**src/rtl/i2c_fifo_pkg.sv**
```systemverilog
// rtl/i2c_fifo_pkg.sv - shared state encoding and default widths for the FIFO write arbiter
package i2c_fifo_pkg;

    localparam int DEF_DATA_WIDTH = 16;
    localparam int WR_COUNT_W     = 16;
    localparam int BURST_CNT_W    = 8;

    typedef enum logic [1:0] {
        ST_IDLE  = 2'd0,
        ST_BURST = 2'd1,
        ST_STALL = 2'd2
    } arb_state_e;

endpackage

```
**src/rtl/rr_arbiter_sel.sv**
```systemverilog
// rtl/rr_arbiter_sel.sv - combinational round-robin pick of the next one-hot grant
module rr_arbiter_sel #(
    parameter int NUM_REQ = 4,
    parameter int IDX_W   = 2
) (
    input  logic [NUM_REQ-1:0] req,
    input  logic [IDX_W-1:0]   last_gnt,
    output logic [NUM_REQ-1:0] gnt
);

    logic found;

    // Walk forward from the slot after last_gnt, wrapping; the first requester seen wins.
    always_comb begin
        gnt   = '0;
        found = 1'b0;
        for (int k = 1; k <= NUM_REQ; k++) begin
            for (int i = 0; i < NUM_REQ; i++) begin
                if (!found && req[i] && (i == (int'(last_gnt) + k) % NUM_REQ)) begin
                    gnt[i] = 1'b1;
                    found  = 1'b1;
                end
            end
        end
    end

endmodule

```
**src/rtl/i2c_fifo_wr_arbiter.sv**
```systemverilog
// rtl/i2c_fifo_wr_arbiter.sv - round-robin burst arbiter feeding one FIFO write port
module i2c_fifo_wr_arbiter
    import i2c_fifo_pkg::*;
#(
    parameter int NUM_REQ    = 4,
    parameter int DATA_WIDTH = DEF_DATA_WIDTH,
    parameter int MAX_BURST  = 8
) (
    input  logic                          clk_i,
    input  logic                          a_rst_n_i,
    input  logic [NUM_REQ-1:0]            req_vld_i,
    input  logic [NUM_REQ*DATA_WIDTH-1:0] req_data_i,
    output logic [NUM_REQ-1:0]            req_rdy_o,
    output logic [NUM_REQ-1:0]            gnt_o,
    input  logic                          fifo_full_i,
    input  logic                          fifo_afull_i,
    input  logic                          fifo_rst_busy_i,
    output logic                          fifo_wr_en_o,
    output logic [DATA_WIDTH-1:0]         fifo_wdata_o,
    output logic [WR_COUNT_W-1:0]         wr_count_o
);

    localparam int IDX_W = (NUM_REQ > 1) ? $clog2(NUM_REQ) : 1;
    localparam logic [BURST_CNT_W-1:0] BURST_LAST = BURST_CNT_W'(MAX_BURST);

    logic [1:0]             rst_sync;
    logic                   rst_n;
    arb_state_e             state_q, state_d;
    logic [NUM_REQ-1:0]     gnt_q, gnt_d, next_gnt;
    logic [IDX_W-1:0]       last_gnt_q, last_gnt_d, gnt_idx;
    logic [BURST_CNT_W-1:0] burst_cnt_q, burst_cnt_d, burst_inc;
    logic [WR_COUNT_W-1:0]  wr_count_q;
    logic [DATA_WIDTH-1:0]  wdata_sel;
    logic                   can_wr, holder_vld, accept;

    // Reset asserts immediately but releases only after two clean clock edges.
    always_ff @(posedge clk_i or negedge a_rst_n_i) begin
        if (!a_rst_n_i) rst_sync <= 2'b00;
        else            rst_sync <= {rst_sync[0], 1'b1};
    end
    assign rst_n = rst_sync[1];

    // A pending write into the last free slot must block a further accept.
    assign can_wr     = ~fifo_full_i & ~fifo_rst_busy_i & ~(fifo_afull_i & fifo_wr_en_o);
    assign holder_vld = |(req_vld_i & gnt_q);
    assign req_rdy_o  = (state_q == ST_BURST && can_wr) ? gnt_q : '0;
    assign accept     = |(req_vld_i & req_rdy_o);
    assign burst_inc  = burst_cnt_q + BURST_CNT_W'(accept);
    assign gnt_o      = gnt_q;
    assign wr_count_o = wr_count_q;

    rr_arbiter_sel #(
        .NUM_REQ (NUM_REQ),
        .IDX_W   (IDX_W)
    ) u_rr_sel (
        .req      (req_vld_i),
        .last_gnt (last_gnt_q),
        .gnt      (next_gnt)
    );

    // Holder index and its data word, both taken from the registered grant.
    always_comb begin
        gnt_idx   = '0;
        wdata_sel = '0;
        for (int i = 0; i < NUM_REQ; i++) begin
            if (gnt_q[i]) begin
                gnt_idx   = IDX_W'(i);
                wdata_sel = req_data_i[i*DATA_WIDTH +: DATA_WIDTH];
            end
        end
    end

    // FSM, grant, fairness pointer and burst counter registers.
    always_ff @(posedge clk_i or negedge rst_n) begin
        if (!rst_n) begin
            state_q     <= ST_IDLE;
            gnt_q       <= '0;
            last_gnt_q  <= IDX_W'(NUM_REQ - 1);
            burst_cnt_q <= '0;
        end else begin
            state_q     <= state_d;
            gnt_q       <= gnt_d;
            last_gnt_q  <= last_gnt_d;
            burst_cnt_q <= burst_cnt_d;
        end
    end

    // Next-state: grant in IDLE, count accepts in BURST, hold the grant through STALL.
    always_comb begin
        state_d     = state_q;
        gnt_d       = gnt_q;
        last_gnt_d  = last_gnt_q;
        burst_cnt_d = burst_cnt_q;
        case (state_q)
            ST_IDLE: begin
                if (|req_vld_i) begin
                    gnt_d       = next_gnt;
                    burst_cnt_d = '0;
                    state_d     = ST_BURST;
                end
            end
            ST_BURST: begin
                burst_cnt_d = burst_inc;
                if (burst_inc == BURST_LAST || !holder_vld) begin
                    state_d    = ST_IDLE;
                    gnt_d      = '0;
                    last_gnt_d = gnt_idx;
                end else if (!can_wr) begin
                    state_d = ST_STALL;
                end
            end
            ST_STALL: begin
                if (!holder_vld) begin
                    state_d    = ST_IDLE;
                    gnt_d      = '0;
                    last_gnt_d = gnt_idx;
                end else if (can_wr) begin
                    state_d = ST_BURST;
                end
            end
            default: begin
                state_d = ST_IDLE;
                gnt_d   = '0;
            end
        endcase
    end

    // Accepted word reaches the FIFO port exactly one cycle later.
    always_ff @(posedge clk_i or negedge rst_n) begin
        if (!rst_n) begin
            fifo_wr_en_o <= 1'b0;
            fifo_wdata_o <= '0;
            wr_count_q   <= '0;
        end else begin
            fifo_wr_en_o <= accept;
            if (accept) fifo_wdata_o <= wdata_sel;
            wr_count_q <= wr_count_q + WR_COUNT_W'(accept);
        end
    end

endmodule

```
**config.mk**
```make
export PLATFORM = ihp-sg13g2
export DESIGN_NAME = i2c_fifo_wr_arbiter
export DESIGN_NICKNAME = d
export VERILOG_FILES = /design/src/rtl/i2c_fifo_pkg.sv /design/src/rtl/rr_arbiter_sel.sv /design/src/rtl/i2c_fifo_wr_arbiter.sv
export SDC_FILE = /design/constraint.sdc
export NUM_CORES = 1
export LEC_CHECK = 0
export BUFFER_PORTS_ARGS = -buffer_cell sg13g2_buf_2
export CAP_MARGIN = 15
export CORE_MARGIN = 20
export CORE_UTILIZATION = 49
export CTS_CLUSTER_SIZE = 7
export DETAILED_ROUTE_END_ITERATION = 7
export PLACE_DENSITY = 0.87
export SYNTH_ARGS = -nofsm -noshare
export SYNTH_HDL_FRONTEND = slang
export SYNTH_SLANG_ARGS = --single-unit
```
**constraint.sdc**
```tcl
create_clock -name clk_i -period 4.26 [get_ports clk_i]
set_input_delay 1.065 -clock clk_i [delete_from_list [all_inputs] [get_ports clk_i]]
set_output_delay 1.065 -clock clk_i [all_outputs]
set_load 0.005 [all_outputs]
```
==> results.yml, run 1 <==
logic_synthesis:
  yosysWarnings: 1
  syn_area_mm2: 0.004959
  synth-main-ff-cell: "dfrbpq_1"
  yosys_register_bits: 51
  synthesis.instances: 287
  syn_nets: 360
  synth_cell_types: 29
  syn-mean-instance-area_um2: 17.28
  synth-seq-area-share: 0.5040
floorplan:
  die-area_mm2: 0.01977
  io_pins: 114
  core_area_mm2: 0.009480
  die_x_um: 140.6
  die_h_um: 140.6
  nWellTaps: 0
  num_rows: 25
  initial_core_util: 0.5231
detailed_routing:
  drt-initial-drc-count: 143
  drc: 0
  dr_wl_metal4_um: 496
  metal2_length_mm: 6.981
  avgViaCountPerCell: 6.450
  drt_wl_total_mm: 11.96
  drtPass1Iterations: 4
  wl_metal3_mm: 4.485
  avgRoutedWirePerCell_um: 28.21
  drtAntennaViolNets: 0
  num_vias: 2735
finish:
  final_cell_mix: "buf_2 (113), dfrbpq_1 (51), a22oi_1 (37), o21ai_1 (31), buf_1 (25)"
  final_common_cell: "buf_2"
  nets: 494
  drive_above_1_share: 0.2901
  fin_cells: 424
  area_growth_syn_to_layout_pct: 25.21
  fillCellCount: 469
  diodes: 0
  seq_area_mm2: 0.002498
  multi_input_area_mm2: 0.002301
hold_path:
  min_from: "rst_sync[0]"
  holdPathStages: 0
  min_to: "rst_sync[1]"
  hp-class: "reg2reg"
clocking:
  clk_latency_ps: 230
  cts_max_level: 3
  root_buffer: "buf_4"
  ctsResizeCount: 0
  cts_sinks: 51
  cts.clk_slew.worst_paths_ps: 50
  clk_path_buf_depth: 2
  cts_made_buffers: 9
  cts_setup_buffers: 0
  cts_tree: "done"
  cts_hold_buf: 0
timing:
  worst_pin_slew_ps: 524.0
  finalSetupViolations: 0
  finalMaxSlewViolations: 0
  drv_fanout: 0
  fin_crit_ps: 2778
  fin_skew_ps: 7.096
  relSlewSlack: 0.7910
  finalCritPeriodShare: 0.6520
  fmax_mhz: 360.0
  hold_viol: 0
  setup_tns_ps: 0
  grt_setup_unrepaired: "no"
power_and_ir_drop:
  p_leak_nw: 240.5
  peakVddDrop_mv: 3.434
  p_per_area_mw_per_mm2: 239.7
global_routing:
  grt_use_total: 0.08198
  grt_pass1_vias: 2589
  antenna_found_initial: 0
  grt_max_degree: 9
  overflow: 0
  grt_pass1_wl_mm: 18.06
run_status:
  outcome: "completed"
setup_path:
  r2r_start: "gnt_o[3]"
  worst_setup_path_start_kind: "input pin"
  reg2reg_setup_slack_ps: 2140
  crit_type: "in2out"
  reg2reg_to: "gnt_o[2]"
  worst_ep_required_time_ps: 3190
  worstPathMaxFanout: 3
  critPathCaptureType: "output port"
  r2r_cells: 7
  cp_data_arrival_time_ps: 1710
placed_design:
  numPortBuffers: 113
  dp_hpwl_mm: 9.929
  dp_cells: 410
  gp_congestion: 0.5730
flow_run:
  max-cap-violations: 0
-- cell usage after synthesis (5+ instances only) --
| master | count | area share |
|---|---|---|
| nand4_1 | 6 | 0.013 |
| buf_1 | 12 | 0.018 |
| a21oi_1 | 16 | 0.029 |
| a21o_1 | 9 | 0.023 |
| xnor2_1 | 12 | 0.035 |
| mux2_1 | 16 | 0.059 |
| nor2b_1 | 5 | 0.0092 |
| nor2_1 | 13 | 0.019 |
| and2_1 | 10 | 0.018 |
| nor3_1 | 5 | 0.0092 |
| nand3_1 | 8 | 0.015 |
| o21ai_1 | 31 | 0.057 |
| a22oi_1 | 37 | 0.081 |
| nand2b_1 | 5 | 0.0092 |
| inv_1 | 7 | 0.0077 |
| nand2_1 | 17 | 0.025 |
| dfrbpq_1 | 51 | 0.50 |
-- sequential cells by signal, indices dropped and copies added, names as in the netlist --
name	flops
rst_sync	2
wr_count_o	16
burst_cnt_q	8
state_q	2
fifo_wr_en_o	1
fifo_wdata_o	16
gnt_o	4
last_gnt_q	2
-- worst max-delay path by stage --
stage                 start            to  slack (ps)  cells past startpoint
6_report        fifo_full_i  req_rdy_o[1]        1480                      6
5_1_grt        req_vld_i[0]      gnt_o[1]        1410                      8
4_1_cts         fifo_full_i  req_rdy_o[1]        1490                      6
3_5_place_dp   req_vld_i[0]      gnt_o[1]        1320                      8
3_3_place_gp   req_vld_i[0]      gnt_o[2]        1430                      8
2_1_floorplan   fifo_full_i  req_rdy_o[1]        1720                      4
-- per-layer routing --
| layer | vias to the layer above | GRT usage | part of all wire |
|---|---|---|---|
| Metal1 | 1371 | - | - |
| Metal2 | 1261 | 0.2330 | 0.58 |
| Metal3 | 103 | 0.1098 | 0.37 |
| Metal4 | 0 | 0.001431 | 0.041 |
| Metal5 | - | 0 | 0 |
-- critical path: stages --
cell and delay [ps]:
buf_2 60, or2_1 130, a21o_1 140, nor2_1 120
and2_1 120, buf_2 80
-- area by class of cell --
type | count | area share
inverters | 7 | 0.006137
multi-input cells | 213 | 0.3705
flip-flops and latches | 51 | 0.4024
clock inverters | 5 | 0.004383
repair buffers | 138 | 0.1943
tie cells | 1 | 0.001169
clock buffers | 9 | 0.02104
-- where the power goes --
part	total [mW]	internal [mW]	switching, mW
Combinational	0.463	0.204	0.260
Sequential	0.842	0.779	0.0634
Clock	0.182	0.0813	0.101
Total	1.49	1.06	0.424
-- kinds of logic after synthesis --
group	after synthesis	synth area share
compound gates	96	0.1988
xor+xnor	16	0.04685
buf+inv	22	0.03074
flops	51	0.5040
mux	16	0.05856
other cells	1	0.001464
simple gates	85	0.1596
-- stage by stage --
step                cell area (um2)  hold slack [ps]  setup slack (ps)    util  power (mW)
global route                   6209            206.5              1411  0.6549       1.566
floorplan                      4959            183.6              1717       -       1.127
global placement               6051            184.0              1427  0.6383       1.288
CTS                            6209            203.9              1486  0.6549       1.490
finish                         6209            203.8              1482  0.6549       1.488
detailed placement             6051            189.8              1316  0.6383       1.310
Power figures use the tool's default switching activity.
==> run 2: changes to the inputs <==
ABC_AREA = 1   (was unset)
CORE_UTILIZATION = 46   (was 49)
PLACE_DENSITY = 0.84   (was 0.87)
clock period = 2.4 ns   (was 4.26 ns; I/O delays follow)
==> run 2 against run 1 <==
Against the previous run: die area up 9.4%; utilization fell by 5.2 points; clock-buffer cell count unchanged; sequential share of layout area fell by 2.1 points; clock skew rose by 1.8 ps; critical endpoint is now wr_count_o[15]; largest cell class unchanged.
==> results.yml, run 2 <==
run_status:
  outcome: "completed"
clocking:
  cts_sinks: 51
  root_buffer: "buf_4"
  clk_path_buf_depth: 2
  cts_max_level: 3
  cts_made_buffers: 9
  cts_tree: "done"
  clk_latency_ps: 230
  ctsResizeCount: 0
  cts.clk_slew.worst_paths_ps: 50
finish:
  diodes: 0
  utilization: 0.6028
  fillCellCount: 612
  drive_above_1_share: 0.2410
  area_growth_syn_to_layout_pct: 24.37
  fin_area_mm2: 0.006555
  final_cell_mix: "buf_2 (113), nand2_1 (64), inv_1 (61), o21ai_1 (61), dfrbpq_1 (51)"
  nets: 597
  final_common_cell: "buf_2"
logic_synthesis:
  syn_area_mm2: 0.005271
  syn-mean-instance-area_um2: 13.66
  yosysWarnings: 1
  syn_nets: 459
  synth_cell_types: 21
  yosys_register_bits: 51
  synthesis.instances: 386
  yosys.area.top_type: "dfrbpq_1"
  synth.most_common_cell: "nand2_1"
  synth_area_leaders: "dfrbpq_1 (47%), o21ai_1 (11%), nand2_1 (8.8%), nor2_1 (5.9%), inv_1 (5.8%)"
  synth-seq-area-share: 0.4741
  synth_top_area_share: 0.4741
  synth_common_cells: "nand2_1 (64), o21ai_1 (61), inv_1 (56), dfrbpq_1 (51), nor2_1 (43)"
  synth-main-ff-cell: "dfrbpq_1"
floorplan:
  die_x_um: 147.0
  initial_core_util: 0.4847
  nWellTaps: 0
  io_pins: 114
  num_rows: 27
  die-area_mm2: 0.02162
  core_area_mm2: 0.01088
  die_h_um: 147.0
detailed_routing:
  dr_wl_metal4_um: 320
  drtAntennaViolNets: 0
  drt-initial-drc-count: 150
  drt_wl_total_mm: 12.39
  wl_metal3_mm: 5.774
  drc: 0
  avgRoutedWirePerCell_um: 23.52
  num_vias: 2940
  top_layer_used: "Metal4"
  metal2_length_mm: 6.298
  drtPass1Iterations: 4
  avgViaCountPerCell: 5.579
timing:
  fin_crit_ps: 2228
  grt_setup_unrepaired: "no"
  hold_viol: 0
  relSlewSlack: 0.8787
  finalCritPeriodShare: 0.9283
  holdWs_ps: 206.1
  finalSetupViolations: 0
  fmax_mhz: 448.9
  worst_pin_slew_ps: 304.1
  drv_fanout: 0
  fin_skew_ps: 8.910
  finalWorstSetupSlack_ps: 172.1
  finalMaxSlewViolations: 0
hold_path:
  min_to: "rst_sync[1]"
  holdPathStages: 0
  hp-class: "reg2reg"
  min_from: "rst_sync[0]"
global_routing:
  grt_pass1_wl_mm: 19.14
  grt_use_total: 0.07808
  grt_max_degree: 9
  antenna_found_initial: 0
  grt_pass1_vias: 2987
  overflow: 0
placed_design:
  gp_congestion: 0.6128
  dp_hpwl_mm: 10.30
  numPortBuffers: 113
  place_ws_ps: -50.47
  place_area_mm2: 0.006398
flow_run:
  max-cap-violations: 0
setup_path:
  r2r_start: "state_q[0]"
  crit_type: "in2reg"
  worst_ep_required_time_ps: 2520
  worstPathMaxFanout: 6
  reg2reg_setup_slack_ps: 360
  r2r_cells: 13
  cp_data_arrival_time_ps: 2340
  reg2reg_to: "wr_count_o[15]"
  critPathCaptureType: "flip-flop"
  worst_setup_path_start_kind: "input pin"
power_and_ir_drop:
  total_power_mw: 2.624
  p_per_area_mw_per_mm2: 400.3
  peakVddDrop_mv: 11.31
  p_leak_nw: 299.3
[run 2: cell type report]
class	instances	area, um2	share of cell area
sequential	51	2498	0.3811
multi-input combinational	265	2366	0.3609
timing repair buffer	140	1221	0.1863
inverter	56	304.8	0.04650
clock buffer	9	130.6	0.01993
clock inverter	5	27.22	0.004152
tie	1	7.258	0.001107
[run 2: repair_timing]
item / 4_1_cts / 5_1_grt
setup buffers: 0 / 0
setup endpoints to repair: 0 / 1
endpoints found under the hold margin: 0 / 0
hold buffers: 0 / 0
[run 2: metrics by stage]
stage / instances / TNS (ps)
detailed placement: 513 / -89.75
finish: 527 / 0
floorplan: 386 / 0
CTS: 527 / 0
global route: 527 / 0
global placement: 513 / 0
[run 2: where the power goes]
| part | switching (mW) | internal [mW] | total, mW |
|---|---|---|---|
| logic | 0.445 | 0.322 | 0.767 |
| clock network | 0.187 | 0.145 | 0.332 |
| registers | 0.0967 | 1.43 | 1.52 |
| total | 0.729 | 1.89 | 2.62 |
[run 2: critical path: stages]
cell,delay [ps]
buf_2,60
nor2_1,90
nand3_1,160
nor2_2,150
nand4_1,110
buf_1,130
nor3_2,100
nand4_1,210
nor3_2,200
nand3_1,240
nor3_2,150
nand3_1,100
nand2_1,50
[run 2: worst max-delay path by stage]
stage | start | end | slack, ps | cells after the start
2_1_floorplan | fifo_full_i | wr_count_o[15] | 130 | 11
3_3_place_gp | fifo_full_i | wr_count_o[15] | 90 | 13
3_5_place_dp | fifo_full_i | wr_count_o[15] | -50 | 13
4_1_cts | fifo_full_i | wr_count_o[15] | 200 | 13
5_1_grt | fifo_full_i | wr_count_o[15] | 7 | 13
6_report | fifo_full_i | wr_count_o[15] | 170 | 13
[run 2: per-layer routing]
metal   track usage  vias up
Metal1            -     1577
Metal2       0.1905     1307
Metal3       0.1280       56
Metal4     0.001284        0
Metal5            0        -
[run 2: logic make-up after synthesis]
group / share of synthesized area
AO/OA/AOI/OAI: 0.1472
XOR/XNOR: 0.04131
buffers and inverters: 0.07574
flip-flops: 0.4741
other: 0.001377
AND/OR/NAND/NOR: 0.2603
==> run 3: changes to the inputs <==
CORE_UTILIZATION = 40   (was 46)
PLACE_DENSITY = 0.76   (was 0.84)
==> run 3 against run 2 <==
Against the previous run: global-route usage decreased by 0.84 points; utilization is 7.8 points lower; largest power group unchanged; clock-buffer cell count did not move; final cell count rose by 0.57%; largest cell class unchanged; worst hold slack got worse by 5.2 ps; via count fell by 1.1%; maximum frequency increased by 3.7%; clock skew decreased by 3.1 ps; critical path depth increased by 1; critical endpoint is now gnt_o[0]; clock power decreased by 2%; die area grew 11%; critical path type unchanged; register-to-register slack better by 80 ps.
==> results.yml, run 3 (synthesized netlist as in run 2, its figures left out) <==
placed_design:
  dp_cells: 516
  dp_hpwl_mm: 10.38
  numPortBuffers: 113
  gp_congestion: 0.6147
setup_path:
  critPathCaptureType: "flip-flop"
  r2r_start: "state_q[0]"
  worst_ep_required_time_ps: 2520
  crit_start: "fifo_full_i"
  worstPathMaxFanout: 6
  crit_type: "in2reg"
  worst_setup_path_start_kind: "input pin"
  cp_data_arrival_time_ps: 2260
finish:
  nets: 600
  utilization: 0.5252
  seq_area_mm2: 0.002498
  area_growth_syn_to_layout_pct: 24.78
  final_common_cell: "buf_2"
  diodes: 0
  fillCellCount: 746
  multi_input_area_mm2: 0.002366
  final_cell_mix: "buf_2 (113), nand2_1 (64), inv_1 (61), o21ai_1 (61), dfrbpq_1 (51)"
  fin_cells: 530
  drive_above_1_share: 0.2396
clocking:
  cts.clk_slew.worst_paths_ps: 50
  ctsResizeCount: 0
  root_buffer: "buf_4"
  clk_latency_ps: 230
  cts_made_buffers: 9
  cts_tree: "done"
  clk_path_buf_depth: 2
  cts_setup_buffers: 0
  cts_sinks: 51
  cts_hold_buf: 0
  cts_max_level: 3
floorplan:
  die-area_mm2: 0.02396
  die_h_um: 154.8
  io_pins: 114
  nWellTaps: 0
  core_area_mm2: 0.01252
  initial_core_util: 0.4209
  num_rows: 29
  die_x_um: 154.8
global_routing:
  grt_max_degree: 9
  grt_pass1_wl_mm: 18.93
  antenna_found_initial: 0
  grt_use_total: 0.06965
  overflow: 0
  grt_pass1_vias: 2939
detailed_routing:
  drc: 0
  drt-initial-drc-count: 98
  drtAntennaViolNets: 0
  num_vias: 2908
  avgRoutedWirePerCell_um: 23.19
  avgViaCountPerCell: 5.487
  drt_wl_total_mm: 12.29
  drtPass1Iterations: 4
hold_path:
  min_from: "rst_sync[0]"
  hp-class: "reg2reg"
timing:
  finalMaxSlewViolations: 0
  grt_setup_unrepaired: "no"
  hold_viol: 0
  relSlewSlack: 0.8885
  fin_skew_ps: 5.779
  worst_pin_slew_ps: 279.5
  fmax_mhz: 465.5
  finalSetupViolations: 0
  fin_crit_ps: 2148
  holdWs_ps: 200.9
  finalCritPeriodShare: 0.8951
  drv_fanout: 0
  setup_tns_ps: 0
flow_run:
  max-cap-violations: 0
power_and_ir_drop:
  total_power_mw: 2.616
  peakVddDrop_mv: 5.269
  p_leak_nw: 399.4
  p_per_area_mw_per_mm2: 397.8
run_status:
  outcome: "completed"
## run 3: final cells by class
cell class                 count  share of cell area
multi-input combinational    265              0.3597
inverter                      56             0.04634
clock inverter                 5            0.004138
sequential                    51              0.3799
timing repair buffer         143              0.1890
clock buffer                   9             0.01986
tie                            1            0.001103
## run 3: worst paths after layout
kind / endpoint / slack [ps] / cells past startpoint
worst max-delay path: gnt_o[0] / 250 / 14
worst min-delay path: rst_sync[1] / 200 / 0
worst max register to register: gnt_o[0] / 440 / 14
worst min register to register: rst_sync[1] / 200 / 0
max in group asynchronous: fifo_wdata_o[7] / 1590 / 2
min in group asynchronous: burst_cnt_q[4] / 510 / 1
## run 3: routing by layer
metal	GRT usage	vias to the layer above	wire, um
Metal3	0.1196	52	5893
Metal2	0.1639	1275	6208
Metal4	0	2	185
Metal1	-	1579	-
Metal5	0	-	3
## run 3: critical path, stage by stage
cell     delay [ps]
buf_2            60
nor2_1           90
nand3_1         150
nor2_2          160
nand4_1         170
nor2_1          150
and2_1          140
nand2_1          80
xor2_1          130
nand3_1         130
nand2_1         130
nand3_1         170
nand2_1          60
nand2_1          50
## run 3: report_power, final
group	switching, mW	internal [mW]
combinational	0.445	0.323
sequential	0.0954	1.43
clock	0.179	0.144
## run 3: per-stage QoR
stage / worst slack, ps / area (um2)
after floorplan: 133.8 / 5271
after global placement: 134.3 / 6419
after detailed placement: 5.064 / 6419
after CTS: 260.0 / 6577
after global routing: 23.38 / 6577
final: 251.7 / 6577
